## config.mk

```make
export PLATFORM = asap7
export DESIGN_NAME = ram_portb_arbiter_flat
export DESIGN_NICKNAME = d
export VERILOG_FILES = /design/src/rtl/ram_arb_pkg.sv /design/src/rtl/ram_portb_arbiter_if.sv /design/src/rtl/ram_portb_arbiter_rr_pick.sv /design/src/rtl/ram_portb_arbiter.sv /design/src/flat_wrapper.sv
export SDC_FILE = /design/constraint.sdc
export NUM_CORES = 1
export LEC_CHECK = 0
export ABC_AREA = 1
export BUFFER_PORTS_ARGS = -buffer_cell BUFx2_ASAP7_75t_R
export CORE_MARGIN = 1
export CORE_UTILIZATION = 47
export CORNER = TC
export DETAILED_ROUTE_END_ITERATION = 10
export PLACE_DENSITY = 0.76
export REMOVE_ABC_BUFFERS = 1
export SKIP_LAST_GASP = 1
export SLEW_MARGIN = 20
export SYNTH_ARGS = -nofsm -noshare
export SYNTH_HDL_FRONTEND = slang
export SYNTH_SLANG_ARGS = --single-unit
```

## constraint.sdc

```tcl
# times in ps, capacitances in fF
create_clock -name clk -period 318 [get_ports clk]
set_clock_uncertainty 20 [all_clocks]
set_input_delay 15.9 -clock clk [delete_from_list [all_inputs] [get_ports clk]]
set_output_delay 15.9 -clock clk [all_outputs]
set_load 0.5 [all_outputs]
```

## src/rtl/ram_arb_pkg.sv

```systemverilog
// Shared constants and helpers for the RAM port-B arbiter.
package ram_arb_pkg;

  localparam int unsigned REQ_CPU = 0;
  localparam int unsigned REQ_DMA = 1;
  localparam int unsigned REQ_VID = 2;

  localparam int unsigned DEF_DATA_WIDTH = 8;
  localparam int unsigned DEF_ADDR_WIDTH = 16;

  // Widest requester vector the helpers accept.
  localparam int unsigned MAX_REQ = 8;

  // Index of the set bit in a one-hot vector; zero when no bit is set.
  function automatic logic [2:0] onehot2idx(input logic [MAX_REQ-1:0] oh);
    logic [2:0] idx;
    idx = '0;
    for (int unsigned i = 0; i < MAX_REQ; i++) begin
      if (oh[i]) idx = 3'(i);
    end
    return idx;
  endfunction

endpackage

```

## src/rtl/ram_portb_arbiter_if.sv

```systemverilog
// Requester fabric and RAM port-B signals seen by the arbiter.
interface ram_portb_arbiter_if
  import ram_arb_pkg::*;
#(
  parameter int unsigned NUM_REQ    = 3,
  parameter int unsigned DATA_WIDTH = DEF_DATA_WIDTH,
  parameter int unsigned ADDR_WIDTH = DEF_ADDR_WIDTH
);

  logic [NUM_REQ-1:0]            req;
  logic [NUM_REQ-1:0]            we;
  logic [NUM_REQ*ADDR_WIDTH-1:0] addr;
  logic [NUM_REQ*DATA_WIDTH-1:0] wdata;
  logic [NUM_REQ-1:0]            gnt;
  logic [NUM_REQ-1:0]            rvalid;
  logic [DATA_WIDTH-1:0]         rdata;

  logic                          ram_we;
  logic [ADDR_WIDTH-1:0]         ram_addr;
  logic [DATA_WIDTH-1:0]         ram_din;
  logic [DATA_WIDTH-1:0]         ram_dout;

  // Requester fabric side.
  modport master (
    output req, we, addr, wdata,
    input  gnt, rvalid, rdata
  );

  // Arbiter side.
  modport slave (
    input  req, we, addr, wdata, ram_dout,
    output gnt, rvalid, rdata, ram_we, ram_addr, ram_din
  );

  // Block RAM port B.
  modport ram (
    input  ram_we, ram_addr, ram_din,
    output ram_dout
  );

endinterface

```

## src/rtl/ram_portb_arbiter_rr_pick.sv

```systemverilog
// Combinational round-robin picker: first requester after last_idx wins.
module rr_pick
  import ram_arb_pkg::*;
#(
  parameter int unsigned N  = 3,
  parameter int unsigned IW = $clog2(N)
) (
  input  logic [N-1:0]  req,
  input  logic [IW-1:0] last_idx,
  output logic [N-1:0]  pick,
  output logic [IW-1:0] idx
);

  logic [2*N-1:0] dbl;
  logic [N-1:0]   rot;

  // Rotate so that bit 0 is the requester just after last_idx, then take the first set bit.
  always_comb begin
    dbl  = {req, req};
    rot  = N'(dbl >> (32'(last_idx) + 32'd1));
    pick = '0;
    for (int unsigned k = 0; k < N; k++) begin
      if (rot[k] && (pick == '0)) begin
        pick = N'(1) << ((32'(last_idx) + 32'd1 + k) % N);
      end
    end
  end

  assign idx = IW'(onehot2idx(MAX_REQ'(pick)));

endmodule

```

## src/rtl/ram_portb_arbiter.sv

```systemverilog
// Port-B arbiter for the 64KB block RAM: round-robin with optional CPU priority,
// bounded bursts, registered RAM command and a two-stage read-tag pipeline.
module ram_portb_arbiter
  import ram_arb_pkg::*;
#(
  parameter int unsigned DATA_WIDTH = DEF_DATA_WIDTH,
  parameter int unsigned ADDR_WIDTH = DEF_ADDR_WIDTH,
  parameter int unsigned NUM_REQ    = 3,
  parameter int unsigned BURST_MAX  = 4,
  parameter bit          PRIO0      = 1'b0
) (
  input  logic               clk,
  input  logic               rst_n,
  ram_portb_arbiter_if.slave bus
);

  localparam int unsigned IW = $clog2(NUM_REQ);
  localparam int unsigned CW = $clog2(BURST_MAX) + 1;
  localparam logic [CW-1:0] BURST_LIM = CW'(BURST_MAX - 1);

  logic [IW-1:0]         last_idx;
  logic [CW-1:0]         burst_cnt;
  logic                  prev_any;
  logic [NUM_REQ-1:0]    rr_gnt;
  logic [IW-1:0]         rr_idx;
  logic [NUM_REQ-1:0]    gnt_c;
  logic [IW-1:0]         win_idx;
  logic [NUM_REQ-1:0]    others;
  logic                  keep;
  logic                  any_gnt;
  logic [NUM_REQ-1:0]    rd_tag1;
  logic [NUM_REQ-1:0]    rd_tag2;

  logic [ADDR_WIDTH-1:0] addr_a  [NUM_REQ];
  logic [DATA_WIDTH-1:0] wdata_a [NUM_REQ];

  for (genvar g = 0; g < NUM_REQ; g++) begin : g_unpack
    assign addr_a[g]  = bus.addr[g*ADDR_WIDTH +: ADDR_WIDTH];
    assign wdata_a[g] = bus.wdata[g*DATA_WIDTH +: DATA_WIDTH];
  end

  rr_pick #(.N(NUM_REQ), .IW(IW)) u_pick (
    .req      (bus.req),
    .last_idx (last_idx),
    .pick     (rr_gnt),
    .idx      (rr_idx)
  );

  // Winner selection: CPU override, burst continuation, otherwise round-robin.
  always_comb begin
    gnt_c   = '0;
    win_idx = '0;
    others  = bus.req & ~(NUM_REQ'(1) << last_idx);
    keep    = bus.req[last_idx] && (burst_cnt < BURST_LIM) && (others == '0);
    if (PRIO0 && bus.req[REQ_CPU]) begin
      gnt_c   = NUM_REQ'(1) << REQ_CPU;
      win_idx = IW'(REQ_CPU);
    end else if (keep) begin
      gnt_c   = NUM_REQ'(1) << last_idx;
      win_idx = last_idx;
    end else begin
      gnt_c   = rr_gnt;
      win_idx = rr_idx;
    end
  end

  assign any_gnt    = |gnt_c;
  assign bus.gnt    = gnt_c;
  assign bus.rvalid = rd_tag2;
  assign bus.rdata  = bus.ram_dout;

  // Last-winner pointer and saturating run length of consecutive grants.
  always_ff @(posedge clk or negedge rst_n) begin
    if (!rst_n) begin
      last_idx  <= IW'(NUM_REQ - 1);
      burst_cnt <= '0;
      prev_any  <= 1'b0;
    end else begin
      prev_any <= any_gnt;
      if (any_gnt) begin
        last_idx <= win_idx;
        if (prev_any && (win_idx == last_idx)) begin
          burst_cnt <= (burst_cnt == BURST_LIM) ? burst_cnt : burst_cnt + CW'(1);
        end else begin
          burst_cnt <= '0;
        end
      end else begin
        burst_cnt <= '0;
      end
    end
  end

  // Register the winning command toward RAM port B; address/data hold when idle.
  always_ff @(posedge clk or negedge rst_n) begin
    if (!rst_n) begin
      bus.ram_we   <= 1'b0;
      bus.ram_addr <= '0;
      bus.ram_din  <= '0;
    end else begin
      bus.ram_we <= any_gnt & bus.we[win_idx];
      if (any_gnt) begin
        bus.ram_addr <= addr_a[win_idx];
        bus.ram_din  <= wdata_a[win_idx];
      end
    end
  end

  // Track which requester owns each read in flight, aligned with RAM dout.
  always_ff @(posedge clk or negedge rst_n) begin
    if (!rst_n) begin
      rd_tag1 <= '0;
      rd_tag2 <= '0;
    end else begin
      rd_tag1 <= gnt_c & ~bus.we;
      rd_tag2 <= rd_tag1;
    end
  end

endmodule

```

## src/flat_wrapper.sv

```systemverilog
// flat-port wrapper written by rule: the top's interface ports become plain ports
module ram_portb_arbiter_flat import ram_arb_pkg::*;
#(
  parameter int unsigned DATA_WIDTH = DEF_DATA_WIDTH,
  parameter int unsigned ADDR_WIDTH = DEF_ADDR_WIDTH,
  parameter int unsigned NUM_REQ    = 3,
  parameter int unsigned BURST_MAX  = 4,
  parameter bit          PRIO0      = 1'b0
)
  (clk, rst_n, bus_req, bus_we, bus_addr, bus_wdata, bus_ram_dout, bus_gnt, bus_rvalid, bus_rdata, bus_ram_we, bus_ram_addr, bus_ram_din);
  ram_portb_arbiter_if #(.NUM_REQ(NUM_REQ), .DATA_WIDTH(DATA_WIDTH), .ADDR_WIDTH(ADDR_WIDTH)) bus_i ();
  input  logic clk;
  input  logic rst_n;
  input wire logic [$bits(bus_i.req)-1:0] bus_req;
  input wire logic [$bits(bus_i.we)-1:0] bus_we;
  input wire logic [$bits(bus_i.addr)-1:0] bus_addr;
  input wire logic [$bits(bus_i.wdata)-1:0] bus_wdata;
  input wire logic [$bits(bus_i.ram_dout)-1:0] bus_ram_dout;
  output wire logic [$bits(bus_i.gnt)-1:0] bus_gnt;
  output wire logic [$bits(bus_i.rvalid)-1:0] bus_rvalid;
  output wire logic [$bits(bus_i.rdata)-1:0] bus_rdata;
  output wire logic [$bits(bus_i.ram_we)-1:0] bus_ram_we;
  output wire logic [$bits(bus_i.ram_addr)-1:0] bus_ram_addr;
  output wire logic [$bits(bus_i.ram_din)-1:0] bus_ram_din;
  assign bus_i.req = bus_req;
  assign bus_i.we = bus_we;
  assign bus_i.addr = bus_addr;
  assign bus_i.wdata = bus_wdata;
  assign bus_i.ram_dout = bus_ram_dout;
  assign bus_gnt = bus_i.gnt;
  assign bus_rvalid = bus_i.rvalid;
  assign bus_rdata = bus_i.rdata;
  assign bus_ram_we = bus_i.ram_we;
  assign bus_ram_addr = bus_i.ram_addr;
  assign bus_ram_din = bus_i.ram_din;
  ram_portb_arbiter #(.DATA_WIDTH(DATA_WIDTH), .ADDR_WIDTH(ADDR_WIDTH), .NUM_REQ(NUM_REQ), .BURST_MAX(BURST_MAX), .PRIO0(PRIO0)) u_core (.clk(clk), .rst_n(rst_n), .bus(bus_i));
endmodule
```

==> results by stage, run 1 <==
Global routing:
- The number of global-route vias before repair is 4515.
- The largest net degree at the start of global routing is 33.
- Summed over all layers, the global routing overflow is 0.
- In the global route stage, overall resource usage came out at 0.1157.
- The first global-routing pass estimated around 2100 um of wire.

Finish:
- After the last flow step, the layout net total stands at 812.
- The number of antenna repair diodes is 0.
- In the final layout, flip-flops and latches occupy 12.51 sq um.
- Of the cells placed in the final design, the portion with a size suffix greater than 1 is 0.4717.
- The synthesis-to-finish area growth is 61.20%.
- The number of filler instances in the final layout is roughly 400.
- The library cells used most frequently in the layout, excluding fill and tap cells, are BUFx2_ASAP7_75t_R (269), INVx1_ASAP7_75t_R (114), AOI21x1_ASAP7_75t_R (79).
- The multi-input gate area in the final layout is 24.98 sq um.
- The library cell used most frequently in the layout, excluding fill and tap cells, is BUFx2_ASAP7_75t_R.
- The final cell count without fillers is 795.

Critical path:
- In this run the worst path has a maximum fanout of 5.
- STA puts the critical path data arrival time at between 300 and 400 ps.
- The required time at the endpoint of the critical path is around 280 ps.
- STA classifies the critical path endpoint as a primary output.
- The worst setup path is of the reg -> out kind.
- The category of the worst setup path launch point is a register.

Timing:
- Dividing the final minimum period by the clock period gives 1.143.
- Setup violations remaining at the end of the flow were counted as 32.
- The hold violation total from the final report came to 3.
- The final max-slew violation count was 0.
- The fmax is approximately 2.8 GHz.
- The worst relative slew slack is 0.5423.
- The transition at the pin with the smallest max-transition slack is 146.5 ps.
- The worst setup margin is -45.45 ps.
- Setup repair after global routing could not meet its margin everywhere.
- The clock period minus final worst setup slack is about 360 ps.
- On the final layout, the worst hold slack is -2.457 ps.

Synth:
- After synthesis, the netlist uses 21 different library cells.
- The share of synthesized area in the top cell type comes to 0.2772.
- For this run, the number of Yosys warnings is 1.
- A synthesized cell averages approximately 0.11 sq um.
- In this run, synthesis produced a sequential element count of 33.
- By area the synthesized netlist is led by DFFASRHQNx1_ASAP7_75t_R (28%), AOI21x1_ASAP7_75t_R (20%), INVx1_ASAP7_75t_R (11%), NOR2x1_ASAP7_75t_R (11%), NOR3x1_ASAP7_75t_R (8.5%).
- Synthesis produced roughly 400 cells.
- The post-synthesis cell type with the largest combined area is DFFASRHQNx1_ASAP7_75t_R.
- For this run, the register share of the synthesized area comes to 0.2772.
- Summing every instance area after synthesis gives between 40 and 50 sq um.

Drt:
- The overall via count from detail_route is around 4600.
- For this run, the detailed router's first-pass iteration total came to 4.
- After the first detailed-routing iteration, the DRC count stood at 41.
- Dividing the detail-routed wire length by the instance count gives ~1.7 um.
- For this block, the routed nets add up to between 1000 and 1500 um of wire.
- The number of nets with antenna violations after routing is 0.
- In the routed design, unresolved DRC markers number 0.
- The average vias per placed instance is ~5.8.

Placement:
- Including well taps, the total number of placed cells is between 600 and 700.
- Port buffering added 110 buffers.
- The routability-driven placement congestion ratio is 0.5723.
- Summed over all nets, the half-perimeter wirelength after detailed placement is about 800 um.

Flow run:
- Max-cap violations in this run came to 0.

Clock tree:
- The number of buffers created by CTS is 5.
- The later-pin clock latency in the skew report is approximately 53 ps.
- The depth of the CTS H-tree is 2.
- The clock root buffer is BUFx2_ASAP7_75t_R.
- The number of buffers on the longest clock path is 2.
- The total number of clock tree sinks is 33.
- Clock-pin slew was measured on the worst setup and hold paths at around 38 ps.
- TritonCTS built the clock tree.

Floorplanning:
- The floorplan step set the die height to 11.80 um.
- The number of placement rows is 35.
- The total area inside the core boundary comes to between 90 and 100 sq um.
- The starting utilization of the core area is 0.4913.
- The die is approximately 12 um wide.
- In this run the count of I/O pins placed on the die edge is around 130.
- The area of the die is about 140 sq um.

Worst hold path:
- In this run the worst hold path is classified as in -> reg.

Status:
- The final reports fail on hold timing, setup timing.
- The flow ran to the end, but the final reports show violations.
cell families (layout without fill, tap and decap cells):
group,Yosys count,after routing,synth area share
buffers and inverters,153,442,0.1838
AO/OA/AOI/OAI,112,112,0.2882
flip-flops,33,33,0.2772
other,1,33,0.0009693
AND/OR/NAND/NOR,105,105,0.2498
worst max-delay path, stage by stage, from the launching register on:
cell	delay, ps
DFFASRHQNx1_ASAP7_75t_R	80
INVx2_ASAP7_75t_R	29
BUFx3_ASAP7_75t_R	24
NAND2x1_ASAP7_75t_R	9
AOI21x1_ASAP7_75t_R	14
NOR2x1_ASAP7_75t_R	15
NAND2x1_ASAP7_75t_R	17
BUFx3_ASAP7_75t_R	20
INVx2_ASAP7_75t_R	7
OAI21x1_ASAP7_75t_R	17
BUFx6f_ASAP7_75t_R	23
BUFx6f_ASAP7_75t_R	16
Yosys cell counts (all sizes together):
cell type / instances
NAND2: 14
AOI21: 79
OR4: 1
OR3: 1
NOR3: 24
TIEHI: 1
INV: 121
DFFASRHQN: 33
NOR2: 59
AND5: 3
AO21: 2
AND2: 3
BUF: 32
OAI21: 31
sequential cells by signal, summed over array words and instances (netlist names):
| name | count |
|---|---|
| u_core.bus.ram_addr | 16 |
| u_core.bus.ram_din | 8 |
| u_core.bus.ram_we | 1 |
| u_core.bus.rvalid | 3 |
| u_core.last_idx | 2 |
| u_core.rd_tag1 | 3 |
path summary, 6_finish.rpt:
path / from / endpoint / slack, ps / cells after the start
max: u_core.last_idx[0] / bus_gnt[1] / -45 / 11
min: bus_wdata[15] / u_core.bus.ram_din[7] / -2 / 6
max reg2reg: u_core.last_idx[0] / u_core.bus.ram_din[6] / -42 / 11
min reg2reg: u_core.rd_tag1[2] / u_core.bus.rvalid[2] / 25 / 1
max in group asynchronous: rst_n / u_core.bus.ram_addr[11] / 194 / 6
min in group asynchronous: rst_n / u_core.last_idx[1] / 6 / 6
routing by layer:
layer  GRT usage  vias up  wire (um)
M1             -     1809          -
M2        0.2253     2403        400
M3        0.2632      343        718
M4       0.03808       77        172
M5       0.02888       10         61
M6      0.004606        0          3
M7             0        -          0
stage by stage:
step	util	setup WS (ps)	area (sq um)	setup TNS, ps	hold slack, ps
floorplan	-	-380.1	43.67	-10434	-30.77
global placement	0.6202	-12.13	56.96	-278.7	11.82
detailed placement	0.6202	-18.52	56.96	-418.5	11.82
CTS	0.7641	-39.77	70.19	-980.1	-22.05
global route	0.7919	-53.96	72.74	-1411	0.1311
finish	0.7919	-45.45	72.74	-1110	-2.457
cell type report:
| cell class | instances | area share |
|---|---|---|
| Tie cell | 33 | 0.01984 |
| Inverter | 121 | 0.07637 |
| Clock inverter | 1 | 0.001203 |
| Sequential cell | 33 | 0.1720 |
| Clock buffer | 7 | 0.01062 |
| Timing Repair inverter | 3 | 0.004610 |
| Multi-Input combinational cell | 217 | 0.3434 |
| Tap cell | 70 | 0.02806 |
| Timing Repair Buffer | 310 | 0.3440 |
what timing repair did:
action                                 CTS  global route
pin swaps                               14             7
cloned                                   5             2
hold buffers                           128            27
gates resized for setup                 31             7
setup buffers                           12             1
setup endpoints to repair               32            32
endpoints found under the hold margin   61            16
Power of run 1 is not shown: default switching activity piles up to over one toggle a cycle in this logic, so the estimate is an artifact.
==> run 2, diff against run 1 <==
CORE_MARGIN = 3   (was 1)
CTS_BUF_LIST = BUFx8_ASAP7_75t_R BUFx16f_ASAP7_75t_R   (was unset)
==> run 2 against run 1 <==
The flow finishes with violations (setup timing). Global-route usage decreased by 4.6 points. Setup slack improved by 15 ps. Die area increased by 79%. Sequential share of layout area increased by 0.13 points. Worst hold slack improved by 2.7 ps. Final cell count decreased by 7.9%. Wire length increased by 14%. Flip-flop and latch count unchanged. Fmax increased by 4.2%. Critical path depth unchanged. Core utilization decreased by 1.0 points. Count of clock-buffer cells in the layout decreased by 1.
==> results by stage, run 2 (same netlist as run 1, synthesis figures left out) <==
Worst hold path:
- The destination of the worst hold path is u_core.bus.ram_addr[10].
- The type of the most critical hold path is in -> reg.
- The worst hold path was traced through 6 stages.
- The critical hold path startpoint is bus_addr[42].

Finish:
- The most common library cell in the layout ignoring fill and taps is BUFx2_ASAP7_75t_R.
- The register with the most flip-flops in the layout has 16 of them.
- The register with the most flip-flops in the final layout is u_core.bus.ram_addr.
- The net count of the finished layout is 750.
- 0 antenna diodes ended up in the layout.
- Counting the fill cells in the layout gives ~400.
- The finished layout holds ~730 standard cells, fillers aside.
- The fraction of layout instances using a drive strength above 1 is 0.4456.
- From synthesis to final layout, the design area changed by 60.00%.
- In the final layout, the registers with the most flip-flops are u_core.bus.ram_addr: 16 flops, u_core.bus.ram_din: 8 flops.
- Leaving out fill and tap cells, the most frequent cells in the layout are BUFx2_ASAP7_75t_R (195), INVx1_ASAP7_75t_R (117), AOI21x1_ASAP7_75t_R (79).

Timing:
- The worst setup margin is -30.91 ps.
- The final max-slew violation count came to 0.
- The count of endpoints failing setup in the final report is 31.
- The final critical-path share of the clock period is 1.097.
- The transition at the pin with the smallest max-transition slack is between 100 and 150 ps.
- The worst relative slew slack is 0.5509.
- Setup repair after global routing could not meet its margin everywhere.
- For this run, the top clock speed supported by timing is 2.866 GHz.
- Subtracting the final worst setup slack from the clock period gives 348.9 ps.
- The hold violation total from the final report came to 0.

Clock tree:
- The depth of the CTS H-tree is 2.
- In this run the deepest clock path goes through 2 buffers.
- The clock root buffer is BUFx8_ASAP7_75t_R.
- The clock-pin slew on the worst setup and hold paths is about 14 ps.
- The later-pin clock latency in the skew report is roughly 47 ps.
- The number of clock buffers added by TritonCTS is 5.
- The TritonCTS clock tree is done.
- The clock net in this run drives a total of 33 sinks.

Critical path:
- Data on the critical path arrives at its endpoint at 359 ps.
- The worst register-to-register path begins at u_core.last_idx[0].
- The internal reg-to-reg setup slack is -31 ps.
- Along the worst path, the maximum fanout reaches 24.
- STA classifies the critical path startpoint as a register.
- STA classifies the critical path endpoint as a register.
- Data on the critical path is required at its endpoint by 328 ps.
- The number of cells on the worst reg-to-reg path is 11.
- The class of the most critical setup path is reg -> reg.
- The terminus of the critical flop-to-flop path is u_core.bus.ram_addr[11].

Drt:
- The length of routed wiring on M2 is 417 um.
- The average vias per placed instance is 5.915.
- The routed design has ~1500 um of wire.
- The first TritonRoute pass finished after 4 iterations.
- Summing over every cut layer, the via total after detailed routing is roughly 4300.
- In this run the remaining antenna-violating nets after routing total 0.
- The routed wire length per instance is 2.113 um.
- In the routed design, unresolved DRC markers number 0.
- The DRC marker count from the first detailed-route iteration is 47.
- The M3 wire length is ~760 um.
- In the detailed route, the total length drawn on M4 is approximately 230 um.

Placement:
- The routability-driven placement congestion ratio is about 0.56.
- Once placement completed, the tool counted placed cells totaling between 600 and 700.
- The number of port buffers is 110.
- Once detailed placement completed, the half-perimeter wirelength came to between 900 and 1000 um.

Status:
- The flow ran to the end, but the final reports show violations.
- The checks that failed: setup timing.

Global routing:
- The first global-routing pass estimated between 2000 and 2500 um of wire.
- Global routing finished with a remaining overflow of 0.
- The largest net degree at the start of global routing is 33.
- The number of global-route vias before repair came to around 4300.
- The total routing resource utilization after global routing is 0.06989.

Floorplanning:
- The width of the die is ~16 um.
- The initialized floorplan defines 35 standard-cell rows.
- The die covers between 200 and 250 sq um.
- Measured along the y axis, the die boundary spans 15.80 um.
- The initial utilization of the core area, before any placement, comes to 0.4886.
- The number of placed I/O pins is between 100 and 150.
- The core region is around 92 sq um.

Flow run:
- Max-cap violations in this run came to 0.
[run 2: per-layer routing]
| metal | up-vias | GRT usage | share of wire |
|---|---|---|---|
| M1 | 1675 | - | - |
| M4 | 87 | 0.04779 | 0.15 |
| M5 | 10 | 0.03974 | 0.089 |
| M6 | 0 | 0.002427 | 0.0019 |
| M2 | 2253 | 0.1212 | 0.27 |
| M3 | 305 | 0.1346 | 0.49 |
| M7 | - | 0 | 0 |
[run 2: repair_timing]
| action | in CTS | in global routing |
|---|---|---|
| pin swaps | 21 | 20 |
| gates cloned | 6 | 4 |
| hold endpoints to repair | 60 | 0 |
| resized for setup | 45 | 50 |
| hold buffers | 87 | 0 |
| endpoints found under the setup margin | 31 | 32 |
| setup buffers | 13 | 3 |
[run 2: how the worst max path moves through the flow]
stage,startpoint,to,slack (ps),cells after the start
after global placement,u_core.last_idx[0],u_core.bus.ram_din[2],-18,9
after floorplan,u_core.last_idx[0],u_core.bus.ram_addr[0],-380,9
after detailed placement,u_core.last_idx[0],u_core.bus.ram_addr[13],-25,9
after global routing,u_core.last_idx[0],u_core.bus.ram_addr[1],-39,12
after CTS,u_core.last_idx[0],u_core.bus.ram_din[2],-24,12
final,u_core.last_idx[0],u_core.bus.ram_addr[11],-31,11
[run 2: cell type report]
class                           count  area, sq um  share of cell area
Tie cell                           33        1.443             0.01999
Sequential cell                    33        12.51              0.1733
Timing Repair inverter              2       0.2624            0.003635
Clock inverter                      1      0.04374           0.0006058
Inverter                          121        5.584             0.07734
Tap cell                           70        2.041             0.02827
Timing Repair Buffer              249        22.41              0.3104
Multi-Input combinational cell    217        26.86              0.3720
Clock buffer                        6        1.050             0.01454
[run 2: per-stage QoR]
step / utilization / area (sq um) / hold WS, ps / setup TNS [ps] / worst slack (ps)
finish: 0.7817 / 72.20 / 0.2431 / -713.4 / -30.91
global route: 0.7817 / 72.20 / 0.9953 / -1004 / -39.09
CTS: 0.7419 / 68.53 / 0.2290 / -485.3 / -23.51
detailed placement: 0.6180 / 57.08 / 11.77 / -533.7 / -25.12
global placement: 0.6180 / 57.08 / 11.82 / -343.4 / -17.97
floorplan: - / 43.67 / -30.77 / -10434 / -380.1
[run 2: worst max-delay path, stage by stage (launching register included)]
cell	delay (ps)
DFFASRHQNx1_ASAP7_75t_R	62
BUFx3_ASAP7_75t_R	26
INVx4_ASAP7_75t_R	13
NAND2x1_ASAP7_75t_R	20
NAND2x2_ASAP7_75t_R	18
NOR2x1_ASAP7_75t_R	18
OR3x1_ASAP7_75t_R	41
BUFx3_ASAP7_75t_R	26
BUFx12f_ASAP7_75t_R	23
AOI21x1_ASAP7_75t_R	22
AOI21x1_ASAP7_75t_R	14
AOI21x1_ASAP7_75t_R	14
Power of run 2 is left out for the same reason.
==> run 3, diff against run 2 <==
--- a/constraint.sdc
+++ b/constraint.sdc
@@ -4,3 +4,3 @@
 set_input_delay 15.9 -clock clk [delete_from_list [all_inputs] [get_ports clk]]
 set_output_delay 15.9 -clock clk [all_outputs]
-set_load 0.5 [all_outputs]
+set_load 10 [all_outputs]
==> run 3 against run 2 <==
The flow finishes with violations (hold timing, setup timing). Critical path depth is 2 lower. Final area is 2.2% lower. Sequential share of layout area is 0.39 points higher. Register-to-register slack worse by 9 ps. First-iteration DRC count is 43% lower. Setup slack worse by 10 ps. Critical path type is now reg -> out. Highest routed layer unchanged.
==> results by stage, run 3 (same netlist as run 1, synthesis figures left out) <==
Critical path:
- The required time at the endpoint of the critical path is between 200 and 300 ps.
- The startpoint of the lowest-slack register-to-register path is u_core.last_idx[0].
- The critical path capture point type is a primary output.
- The signal on the critical path passes through BUFx3 -> BUFx6f -> AND2x4 -> OAI21x1 -> NAND2x1 -> OR3x1 -> NAND2x2 -> BUFx6f -> BUFx12f.
- The number of buffers and inverters on the critical path is 4.
- Among the stages of the critical path, the cell type that occurs most often is BUFx6f_ASAP7_75t_R.
- On the worst path, the slowest cell contributes a delay of approximately 73 ps.
- The category of the worst setup path launch point is a register.
- Grouping stages by cell kind, the critical path spends the most delay in simple AND/OR/NAND/NOR gates.
- The cell with the biggest individual delay on the critical path is DFFASRHQNx1_ASAP7_75t_R.
- The critical path is of the reg -> out type.
- Of all nets on the critical path, the largest fanout is 3.
- Data arrives at the worst endpoint at 323 ps.
- The worst setup path startpoint is u_core.last_idx[0].

Placement:
- The count of buffers added on input and output ports is 110.
- At the end of routability-driven placement, the weighted congestion stood at a little under 0.6.
- Including well taps, the total number of placed cells is 614.
- Detailed placement ended at an HPWL of a little under 1000 um.

Global routing:
- Summed over all layers, the global routing overflow is 0.
- The number of global-route vias before repair is 4109.
- In the global route stage, overall resource usage came out at 0.06596.
- The first-pass GRT wire length is 2092 um.
- The largest net degree at the start of global routing is 33.

Finish:
- In the final layout, the registers with the most flip-flops are u_core.bus.ram_addr: 16 flops, u_core.bus.ram_din: 8 flops.
- The final net count is 751.
- The register with the most flip-flops in the final layout is u_core.bus.ram_addr.
- The multi-input combinational cells in the finished layout cover a total of roughly 25 sq um.
- Once layout is complete, the cells apart from fillers number 734.
- The number of antenna repair diodes is 0.
- The library cells used most frequently in the layout, excluding fill and tap cells, are BUFx2_ASAP7_75t_R (196), INVx1_ASAP7_75t_R (116), AOI21x1_ASAP7_75t_R (79).
- The number of filler instances in the final layout is 399.
- The fraction of layout instances using a drive strength above 1 is 0.4232.
- The synthesis-to-finish area growth is 56.45%.
- The number of flip-flops in the largest register is 16.
- The register cell area after layout is between 10 and 15 sq um.
- The library cell used most frequently in the layout, excluding fill and tap cells, is BUFx2_ASAP7_75t_R.

Status:
- The run finished, with violations left.
- The checks that failed: hold timing, setup timing.

Timing:
- Measured against its own limit, the worst slew margin works out to 0.5445.
- In the post-route analysis, the smallest setup slack over all paths is -41.33 ps.
- Setup repair after global routing could not meet its margin everywhere.
- The clock period minus final worst setup slack is 359.3 ps.
- In the final timing run, aggregate negative setup slack is -1055 ps.
- The worst hold margin is -0.2452 ps.
- For the pin with the worst max-slew slack, the measured transition is roughly 150 ps.
- The hold violation total from the final report is 2.
- Setup violations remaining at the end of the flow were counted as 32.
- Derived from the worst setup path, the maximum achievable clock frequency is between 2 and 3 GHz.
- The final max-slew violation count was 0.
- The final critical-path share of the clock period is 1.130.

Flow run:
- The max-capacitance violation count is 0.

Clock tree:
- Clock tree synthesis found a total of 33 sinks.
- The depth of the CTS H-tree is 2.
- The clock-pin slew on the worst setup and hold paths is between 15 and 20 ps.
- In this run, CTS created clock tree buffers numbering 5.
- The longest clock path from root to sink contains 2 buffers.
- The TritonCTS clock tree is done.
- The later-pin clock latency in the skew report is between 40 and 50 ps.
- Clock tree synthesis selected as its root buffer the cell BUFx8_ASAP7_75t_R.

Drt:
- The average vias per placed instance is slightly below 6.
- After detailed routing, the number of remaining DRC violations is 0.
- The overall via count from detail_route is 4345.
- The detail route stage leaves a number of antenna-violating nets equal to 0.
- After detailed routing, the average wire length per cell comes to just over 2 um.
- The amount of wire on M4 after detailed routing is around 230 um.
- The number of optimization iterations in the first detailed-route pass is 4.
- Summed over all layers, the routed wires come to about 1500 um.
- The highest metal layer carrying signal wires in the routed design is M6.
- The M3 wire length is about 700 um.
- The detailed router finished its first iteration with 27 violations.
- For this block, wires on M2 add up to between 400 and 500 um.

Floorplanning:
- Measured along the x axis, the die boundary spans roughly 16 um.
- The total core area is just over 90 sq um.
- The floorplan step defined a die boundary enclosing 249.6 sq um.
- The number of placement rows is 35.
- The height of the chip is approximately 16 um.
- 127 I/O pins were placed.
- The starting utilization of the core area is 0.4886.

Worst hold path:
- The type of the most critical hold path is in -> reg.
- The worst hold path begins at bus_wdata[17].
-- run 3: cell count changes in the layout (fill, tap and decap cells not counted), moves of 2 or more --
cell	before	now
NOR3x1_ASAP7_75t_R	11	21
NOR2x2_ASAP7_75t_R	11	3
BUFx12f_ASAP7_75t_R	11	13
NOR2x1_ASAP7_75t_R	48	56
BUFx6f_ASAP7_75t_R	24	19
NOR3x2_ASAP7_75t_R	13	3
BUFx4f_ASAP7_75t_R	1	3
INVx2_ASAP7_75t_R	1	5
-- run 3: final timing paths --
check                                     endpoint  depth (start not counted)  slack (ps)
max                                     bus_gnt[2]                          9         -41
min in group asynchronous       u_core.last_idx[1]                          5         0.5
max reg2reg                u_core.bus.ram_addr[11]                         12         -39
min reg2reg                   u_core.bus.rvalid[2]                          1          27
min                          u_core.bus.ram_din[1]                          6        -0.2
max in group asynchronous   u_core.bus.ram_addr[7]                          5         208
-- run 3: timing repair --
action	CTS	global route
setup endpoints to repair	31	32
resized for setup	25	57
setup buffers	8	6
hold endpoints to repair	60	0
pin swaps	9	15
hold buffers	89	0
gates cloned	0	9
-- run 3: final cells by class --
cell class | count | area share
Multi-Input combinational cell | 217 | 0.3561
Timing Repair Buffer | 250 | 0.3201
Sequential cell | 33 | 0.1772
Inverter | 121 | 0.07889
Tap cell | 70 | 0.02891
Tie cell | 33 | 0.02045
Clock buffer | 5 | 0.01239
Timing Repair inverter | 2 | 0.003717
Clock inverter | 3 | 0.002272
-- run 3: worst reg2reg max path: cells and delay by family, from the launching register on --
family | cells | stage delay [ps]
and+or+nand+nor | 4 | 71
buffers and inverters | 4 | 102
AOI/OAI and AO/OA | 4 | 74
DFF | 1 | 73
-- run 3: through the flow --
stage	setup WS (ps)	area (sq um)	utilization
global route	-49.46	70.60	0.7643
floorplan	-413.1	43.67	-
detailed placement	-27.28	57.11	0.6183
finish	-41.33	70.60	0.7643
global placement	-17.79	57.11	0.6183
CTS	-27.77	66.41	0.7190
-- run 3: routing by layer --
layer / track usage / vias up
M1: - / 1687
M2: 0.1183 / 2265
M3: 0.1272 / 301
M4: 0.04495 / 82
M5: 0.03285 / 10
M6: 0.002427 / 0
M7: 0 / -
Power of run 3 is left out for the same reason.
